File: config.mk
export PLATFORM = asap7
export DESIGN_NAME = st7735_seq
export DESIGN_NICKNAME = d
export VERILOG_FILES = /design/src/rtl/st7735_seq.sv
export SDC_FILE = /design/constraint.sdc
export NUM_CORES = 1
export LEC_CHECK = 0
export BUFFER_PORTS_ARGS = -buffer_cell BUFx2_ASAP7_75t_R
export CAP_MARGIN = 20
export CORE_MARGIN = 2.5
export CORE_UTILIZATION = 65
export CORNER = BC
export DETAILED_ROUTE_END_ITERATION = 10
export PLACE_DENSITY_LB_ADDON = 0.08
export SYNTH_ARGS = -nofsm -noshare
export SYNTH_HDL_FRONTEND = slang
export SYNTH_SLANG_ARGS = --single-unit
File: constraint.sdc
# times in ps, capacitances in fF
create_clock -name clk -period 556 [get_ports clk]
set_input_delay 27.8 -clock clk [delete_from_list [all_inputs] [get_ports clk]]
set_output_delay 27.8 -clock clk [all_outputs]
set_load 5 [all_outputs]
File: src/rtl/st7735_seq.sv
// ST7735 display sequencer: hardware reset, controller init list, then
// repeated full-screen frames (window setup + RAMWR + RGB565 pixel stream)
// presented one byte at a time to a downstream SPI byte engine.
module st7735_seq #(
    parameter int WIDTH        = 128,
    parameter int HEIGHT       = 160,
    parameter int RST_LOW_CYC  = 120000,
    parameter int RST_WAIT_CYC = 1440000
) (
    input  logic        clk,
    input  logic        resetn,
    input  logic        run,
    output logic        lcd_rst,
    output logic [7:0]  tx_byte,
    output logic        tx_dc,
    output logic        tx_valid,
    input  logic        tx_ready,
    input  logic [15:0] pix_data,
    input  logic        pix_valid,
    output logic        pix_ready,
    output logic        init_done,
    output logic        frame_start
);

    localparam int MAX_DLY = (RST_LOW_CYC > RST_WAIT_CYC) ? RST_LOW_CYC : RST_WAIT_CYC;
    localparam int CNT_W   = $clog2(MAX_DLY + 1);
    localparam int NPIX    = WIDTH * HEIGHT;
    localparam int PIX_W   = (NPIX > 1) ? $clog2(NPIX) : 1;

    localparam logic [CNT_W-1:0] RST_LOW_LAST  = CNT_W'(RST_LOW_CYC - 1);
    localparam logic [CNT_W-1:0] RST_WAIT_LAST = CNT_W'(RST_WAIT_CYC - 1);
    localparam logic [PIX_W-1:0] PIX_LAST      = PIX_W'(NPIX - 1);
    localparam logic [7:0]       X_END         = 8'(WIDTH - 1);
    localparam logic [7:0]       Y_END         = 8'(HEIGHT - 1);

    typedef enum logic [3:0] {
        RST_LO,
        RST_WAIT,
        INIT,
        SLP_WAIT,
        IDLE,
        WIN,
        PIX_GET,
        PIX_HI,
        PIX_LO
    } state_t;

    state_t             state;
    logic [CNT_W-1:0]   cnt;
    logic [3:0]         idx;
    logic [PIX_W-1:0]   pix_cnt;
    logic [15:0]        pix;
    logic               xfer;

    assign xfer = tx_valid & tx_ready;

    // Init list as {dc, byte}; entry 0 (SLPOUT) is followed by the sleep-out wait
    function automatic logic [8:0] init_entry(input logic [3:0] i);
        case (i)
            4'd0:    init_entry = {1'b0, 8'h11};
            4'd1:    init_entry = {1'b0, 8'h3A};
            4'd2:    init_entry = {1'b1, 8'h05};
            4'd3:    init_entry = {1'b0, 8'h36};
            4'd4:    init_entry = {1'b1, 8'h00};
            default: init_entry = {1'b0, 8'h29};
        endcase
    endfunction

    // Full-screen window (CASET, RASET) followed by RAMWR, as {dc, byte}
    function automatic logic [8:0] win_entry(input logic [3:0] i);
        case (i)
            4'd0:    win_entry = {1'b0, 8'h2A};
            4'd1,
            4'd2,
            4'd3:    win_entry = {1'b1, 8'h00};
            4'd4:    win_entry = {1'b1, X_END};
            4'd5:    win_entry = {1'b0, 8'h2B};
            4'd6,
            4'd7,
            4'd8:    win_entry = {1'b1, 8'h00};
            4'd9:    win_entry = {1'b1, Y_END};
            default: win_entry = {1'b0, 8'h2C};
        endcase
    endfunction

    // Sequencer FSM; every output is a register loaded on the edge that enters
    // the state needing it, so tx_byte/tx_dc only move on a transfer edge
    always_ff @(posedge clk) begin
        if (!resetn) begin
            state       <= RST_LO;
            cnt         <= '0;
            idx         <= '0;
            pix_cnt     <= '0;
            pix         <= '0;
            lcd_rst     <= 1'b0;
            tx_valid    <= 1'b0;
            tx_dc       <= 1'b0;
            tx_byte     <= 8'h00;
            pix_ready   <= 1'b0;
            init_done   <= 1'b0;
            frame_start <= 1'b0;
        end else begin
            frame_start <= 1'b0;
            case (state)
                RST_LO: begin
                    if (cnt == RST_LOW_LAST) begin
                        state   <= RST_WAIT;
                        cnt     <= '0;
                        lcd_rst <= 1'b1;
                    end else begin
                        cnt <= cnt + CNT_W'(1);
                    end
                end
                RST_WAIT: begin
                    if (cnt == RST_WAIT_LAST) begin
                        state            <= INIT;
                        cnt              <= '0;
                        idx              <= 4'd0;
                        {tx_dc, tx_byte} <= init_entry(4'd0);
                        tx_valid         <= 1'b1;
                    end else begin
                        cnt <= cnt + CNT_W'(1);
                    end
                end
                INIT: begin
                    if (xfer) begin
                        if (idx == 4'd0) begin
                            state    <= SLP_WAIT;
                            cnt      <= '0;
                            tx_valid <= 1'b0;
                        end else if (idx == 4'd5) begin
                            state     <= IDLE;
                            tx_valid  <= 1'b0;
                            init_done <= 1'b1;
                        end else begin
                            idx              <= idx + 4'd1;
                            {tx_dc, tx_byte} <= init_entry(idx + 4'd1);
                        end
                    end
                end
                SLP_WAIT: begin
                    if (cnt == RST_WAIT_LAST) begin
                        state            <= INIT;
                        cnt              <= '0;
                        idx              <= 4'd1;
                        {tx_dc, tx_byte} <= init_entry(4'd1);
                        tx_valid         <= 1'b1;
                    end else begin
                        cnt <= cnt + CNT_W'(1);
                    end
                end
                IDLE: begin
                    if (run) begin
                        state            <= WIN;
                        idx              <= 4'd0;
                        {tx_dc, tx_byte} <= win_entry(4'd0);
                        tx_valid         <= 1'b1;
                    end
                end
                WIN: begin
                    if (xfer) begin
                        if (idx == 4'd10) begin
                            state       <= PIX_GET;
                            tx_valid    <= 1'b0;
                            pix_ready   <= 1'b1;
                            frame_start <= 1'b1;
                            pix_cnt     <= '0;
                        end else begin
                            idx              <= idx + 4'd1;
                            {tx_dc, tx_byte} <= win_entry(idx + 4'd1);
                        end
                    end
                end
                PIX_GET: begin
                    if (pix_valid && pix_ready) begin
                        state     <= PIX_HI;
                        pix       <= pix_data;
                        pix_ready <= 1'b0;
                        tx_valid  <= 1'b1;
                        tx_dc     <= 1'b1;
                        tx_byte   <= pix_data[15:8];
                    end
                end
                PIX_HI: begin
                    if (xfer) begin
                        state   <= PIX_LO;
                        tx_byte <= pix[7:0];
                    end
                end
                PIX_LO: begin
                    if (xfer) begin
                        tx_valid <= 1'b0;
                        if (pix_cnt == PIX_LAST) begin
                            pix_cnt <= '0;
                            state   <= IDLE;
                        end else begin
                            pix_cnt   <= pix_cnt + PIX_W'(1);
                            state     <= PIX_GET;
                            pix_ready <= 1'b1;
                        end
                    end
                end
                default: begin
                    state    <= RST_LO;
                    cnt      <= '0;
                    lcd_rst  <= 1'b0;
                    tx_valid <= 1'b0;
                end
            endcase
        end
    end

endmodule
==> flow_summary.toml, run 1 <==
[drt]
wire_per_inst_microns = 2.08
drtAntennaViolNets = 0
viasPerCell = 7.91
drt-initial-drc-count = 192
wirelength_microns = 1140
dr.pass1.iters = 6
vias = 4313
drc = 0

[timing]
rsz0062_at_grt = "false"
fin_crit_sh_pct = 60.0
tightest_slew_ps = 101
fmaxAchievable_mhz = 3000
setup_viol = 0
max_slew_margin_pct = 68.5
tns_ps = 0
min_period_ps = 333
finalMaxSlewViolations = 0
hold_violations = 0
finalClockSkew_ps = 6.65
fin_ws_ps = 223

[setup_path]
slowest_delay_ps = 74
cp_data_required_time_ps = 602
worst-path-max-fanout = 18
worstSetupStartpointType = "register"
cp_top_family = "simple AND/OR/NAND/NOR gates"
arrival_ps = 380
cp_num_buf_inv = 1
end_kind = "register"
path_class = "register to register"
path_cells = "INVx1 > AND4x1 > AO32x1 > OR4x1 > OR3x1 > OA211x2"
cpMaxStageDelayCell = "DFFHQNx1"

[job]
drv_cap = 0

[global_route]
grt_pass1_vias = 3804
grt.total_usage_pct = 6.47
grt_pass1_wl_microns = 1800
grt_max_degree = 39
overflow = 0

[synthesis]
synth_area_sq_um = 55.8
syn_nets = 469
ys_types = 32
ys_top_cells_by_area = "DFFHQNx1 (34%), OA211x2 (6.5%), AND3x1 (6.1%)"
async_reset_ff_share_pct = 0
ys.flop_type = "DFFHQNx1"
netlist.area_leader.share_pct = 34.5
synthMostInstantiatedCell = "DFFHQNx1"
ys_ff_latch = 66
synth_warnings = 1
syn_inst = 448
yosysSeqAreaShare_pct = 34.5
synthTopCellsByCount = "DFFHQNx1 (66), INVx1 (46), AND3x1 (39)"
yosys.area.top_type = "DFFHQNx1"
syn_avg_cell_area_sq_um = 0.125

[finish]
area_growth_pct = 8.17
n_antenna_cell = 0
stdcell_count = 545
final_layout_size_suffix_gt1_share_pct = 31.5
fin_nets = 495
final_area_sq_um = 60.4
fillers = 423

[clocking]
clk_latency_ps = 50
cts_buffer_depth = 2
htree_levels = 3
cts_tree = "built"
cts_root_buffer = "BUFx2"
path_clk_slew_ps = 32
cts_setup_buffers = 0
cts.sinks = 66
cts_buffers = 9

[power_and_ir_drop]
power_uw = 588
swShare_pct = 39.0
power_frac_seq_pct = 38.5
p_clk_share_pct = 20.2
p_comb_share_pct = 41.3
internal_power_uw = 358
p_leak_nw = 38.0
p_per_area_mw_per_mm2 = 9740
vdd_drop_max_uv = 2810
switching_power_uw = 230

[die]
start_util_pct = 68.3
coreArea_sq_um = 81.8
io_pins = 35
die-area_sq_um = 204
core.rowCount = 33
die_w_microns = 14.3
dieHeight_microns = 14.3

[placed_design]
post-place-ws_ps = 227
port_buffers = 34
placedCellCount = 521
post_dp_cell_area_sq_um = 58.1
place.detailed.hpwl_microns = 830
place_congestion = 0.568

[outcome]
status = "finished clean"

[worst_hold_path]
holdCritPathClass = "primary input to register"
## what timing repair did
action                                 4_1_cts  5_1_grt
gates resized for setup                      0        0
hold buffers                                 8        0
setup endpoints to repair                    0        0
endpoints found under the hold margin        8        0
## cell type report
type                    count  area [sq um]  area share (%)
well taps                  66          1.92            3.19
flip-flops and latches     66          19.2            31.9
repair buffers             42          3.06            5.07
multi-input cells         309          32.5            53.8
clock inverters             6         0.787            1.30
clock buffers              10         0.889            1.47
inverters                  46          2.01            3.33
## stage by stage
| step | util, % | hold WS (ps) |
|---|---|---|
| CTS | 73.8 | 8.13 |
| finish | 73.8 | 7.22 |
| global route | 73.8 | 4.90 |
| global placement | 71.1 | 42.4 |
| detailed placement | 71.1 | 42.7 |
| floorplan | - | 38.9 |
## power by group through the flow
stage                     combinational [mW]  sequential, mW  clock [mW]
after floorplan                        0.229           0.222           0
after global placement                 0.237           0.233           0
after detailed placement               0.239           0.234           0
after CTS                              0.241           0.226       0.119
after global routing                   0.252           0.228       0.125
final                                  0.243           0.227       0.119
## metal layers
metal  wire length, microns  up-vias  GRT usage, %
M5                       40        3          2.10
M4                      107       48          2.01
M2                      418     2300          13.9
M7                        0        -             0
M1                        -     1684             -
M6                        1        0             0
M3                      567      278          13.2
## sequential cells by signal (all words and copies together) (netlist names)
signal,count
tx_valid,1
frame_start,1
pix_ready,1
idx,4
pix,8
state,4
pix_cnt,15
tx_dc,1
cnt,21
init_done,1
tx_byte,8
lcd_rst,1
## cells by family after synthesis
| group | Yosys count | synth area share, % |
|---|---|---|
| XOR/XNOR | 12 | 3.45 |
| AO/OA/AOI/OAI | 120 | 24.9 |
| buffers and inverters | 73 | 7.36 |
| flip-flops | 66 | 34.5 |
| AND/OR/NAND/NOR | 177 | 29.8 |
## worst reg2reg max path, stage delays in order (launching register included)
cell	delay, ps
DFFHQNx1	74
INVx1	45
AND4x1	52
AO32x1	43
OR4x1	59
OR3x1	36
OA211x2	23
## worst paths after layout
path                endpoint  slack, ps         from  depth (start not counted)
setup / recovery  tx_byte[1]        223     state[0]                          6
hold / removal        pix[2]          7  pix_data[2]                          3
setup reg to reg  tx_byte[1]        223     state[0]                          6
hold reg to reg      cnt[15]         44      cnt[15]                          1
## cells in the final DEF (no fill, tap or decap), types with 10 or more instances in the layout
cell type,n
OR4x1,17
OA21x2,17
DFFHQNx1,66
INVx1,46
AND3x1,39
AND2x2,18
OR2x2,12
OR3x1,27
BUFx2,51
AO21x1,26
NAND2x1,25
OR5x1,10
OAI21x1,16
OA211x2,31
AND4x1,13
Power figures use the tool's default switching activity.
==> inputs of run 2 (changes only) <==
Settings changed: CORE_UTILIZATION 65 to 54.
Clock period 556 ps to 300 ps, I/O delays scaled along.
==> run 2 against run 1 <==
Count of clock-buffer cells in the layout increased by 2. Clock power increased by 120%. Sequential share of layout area decreased by 1.2 points. Utilization decreased by 9.9 points. Critical path depth unchanged. Worst hold slack got worse by 3.9 ps. Global-route usage decreased by 0.37 points. Critical path type unchanged. Largest cell class unchanged. Largest power group unchanged. Highest routed layer is now M7.
==> flow_summary.toml, run 2 (synthesis results as in run 1) <==
[job]
drv_cap = 0

[timing]
fin_crit_sh_pct = 90.7
setup_viol = 0
fmaxAchievable_mhz = 3670
hold_violations = 0
finalMaxSlewViolations = 0
finalClockSkew_ps = 4.61
max_slew_margin_pct = 70.2
tightest_slew_ps = 95.4
tns_ps = 0
min_period_ps = 272
rsz0062_at_grt = "false"

[drt]
wire_per_inst_microns = 2.05
wirelength_microns = 1180
drtAntennaViolNets = 0
dr.pass1.iters = 4
drc = 0
vias = 4411
drt-initial-drc-count = 147
viasPerCell = 7.64

[finish]
layout_common_cells = "DFFHQNx1 (66), BUFx2 (62), INVx1 (46), AND3x1 (39), OA211x2 (31)"
utilization_pct = 64.0
fin_nets = 521
reg_top3 = "cnt x21, pix_cnt x15"
regMostFlops = "cnt"
stdcell_count = 577
n_antenna_cell = 0
final_layout_size_suffix_gt1_share_pct = 35.0
final_common_cell = "DFFHQNx1"
largest_register_ffs = 21
area_growth_pct = 12.5

[power_and_ir_drop]
p_leak_nw = 40.7
vdd_drop_max_uv = 6270
p_per_area_mw_per_mm2 = 18300

[global_route]
grt_pass1_vias = 3919
top_usage_layer = "M2"
m3_usage_pct = 12.0
grt_pass1_wl_microns = 1860
grt_max_degree = 39
grt_util_m4_pct = 1.69
overflow = 0
grtUsagem2_pct = 14.0
grt.total_usage_pct = 6.10

[clocking]
path_clk_slew_ps = 27
clk_latency_ps = 49
cts_buffers = 9
cts_buffer_depth = 2
cts.sinks = 66
cts_root_buffer = "BUFx2"
htree_levels = 3
cts_tree = "built"

[placed_design]
place.detailed.hpwl_microns = 860
place_congestion = 0.613
placedCellCount = 542
port_buffers = 34

[setup_path]
worstSetupStartpointType = "register"
cp_data_required_time_ps = 348
end_kind = "register"
worst-path-max-fanout = 19
path_class = "register to register"
arrival_ps = 320

[die]
io_pins = 35
coreArea_sq_um = 98.2
dieHeight_microns = 15.2
die-area_sq_um = 230
start_util_pct = 56.9
die_w_microns = 15.2
core.rowCount = 36

[worst_hold_path]
holdCritPathClass = "primary input to register"

[outcome]
status = "finished clean"
## run 2: changes by cell type in the layout (fill, tap and decap cells not counted)
| cell | previous run | this run |
|---|---|---|
| BUFx3 | 0 | 15 |
| INVx6 | 1 | 0 |
| BUFx24 | 0 | 1 |
| BUFx4f | 0 | 1 |
| BUFx2 | 51 | 62 |
| CKINVDCx5p33 | 1 | 0 |
## run 2: worst max-delay path, stage by stage, from the launching register on
cell	delay, ps
DFFHQNx1	50
OR4x1	39
OR5x1	41
OR5x1	42
AO21x1	22
OA21x2	33
OA211x2	39
## run 2: report_power, final
group	switching (mW)	leakage (nW)	internal, mW
clock	0.135	1.42	0.124
sequential	0.0275	10.8	0.380
combinational	0.262	28.4	0.219
total	0.425	40.7	0.724
## run 2: layout make-up
cell class	instances	area [sq um]
multi-input cells	309	32.5
repair buffers	68	5.18
clock buffers	12	1.44
flip-flops and latches	66	19.2
inverters	46	2.01
clock inverters	4	0.350
well taps	72	2.10
fillers	536	35.4
## run 2: path summary, 6_finish.rpt
| path | cells after the start | endpoint | slack [ps] | startpoint |
|---|---|---|---|---|
| max | 6 | cnt[16] | 28 | cnt[0] |
| max reg2reg | 6 | cnt[16] | 28 | cnt[0] |
| min | 3 | frame_start | 3 | tx_ready |
| min reg2reg | 1 | cnt[15] | 44 | cnt[15] |
## run 2: timing repair
action	4_1_cts	5_1_grt
setup buffers	0	0
hold endpoints to repair	9	2
hold buffers	17	2
resized for setup	0	0
## run 2: metal layers
metal	wire [microns]	up-vias
M4	110	43
M5	39	4
M7	1	-
M3	570	308
M1	-	1736
M6	0	2
M2	459	2318
## run 2: metrics by stage
step                      hold slack [ps]  worst slack (ps)  total power [mW]  instance area, sq um
after global placement               37.5              32.4             0.891                  59.6
final                                3.27              27.8              1.15                  62.8
after floorplan                      26.1              54.6             0.837                  55.8
after CTS                            1.37              30.4              1.15                  62.7
after detailed placement             37.7              28.6             0.894                  59.6
after global routing                0.623              21.7              1.18                  62.8
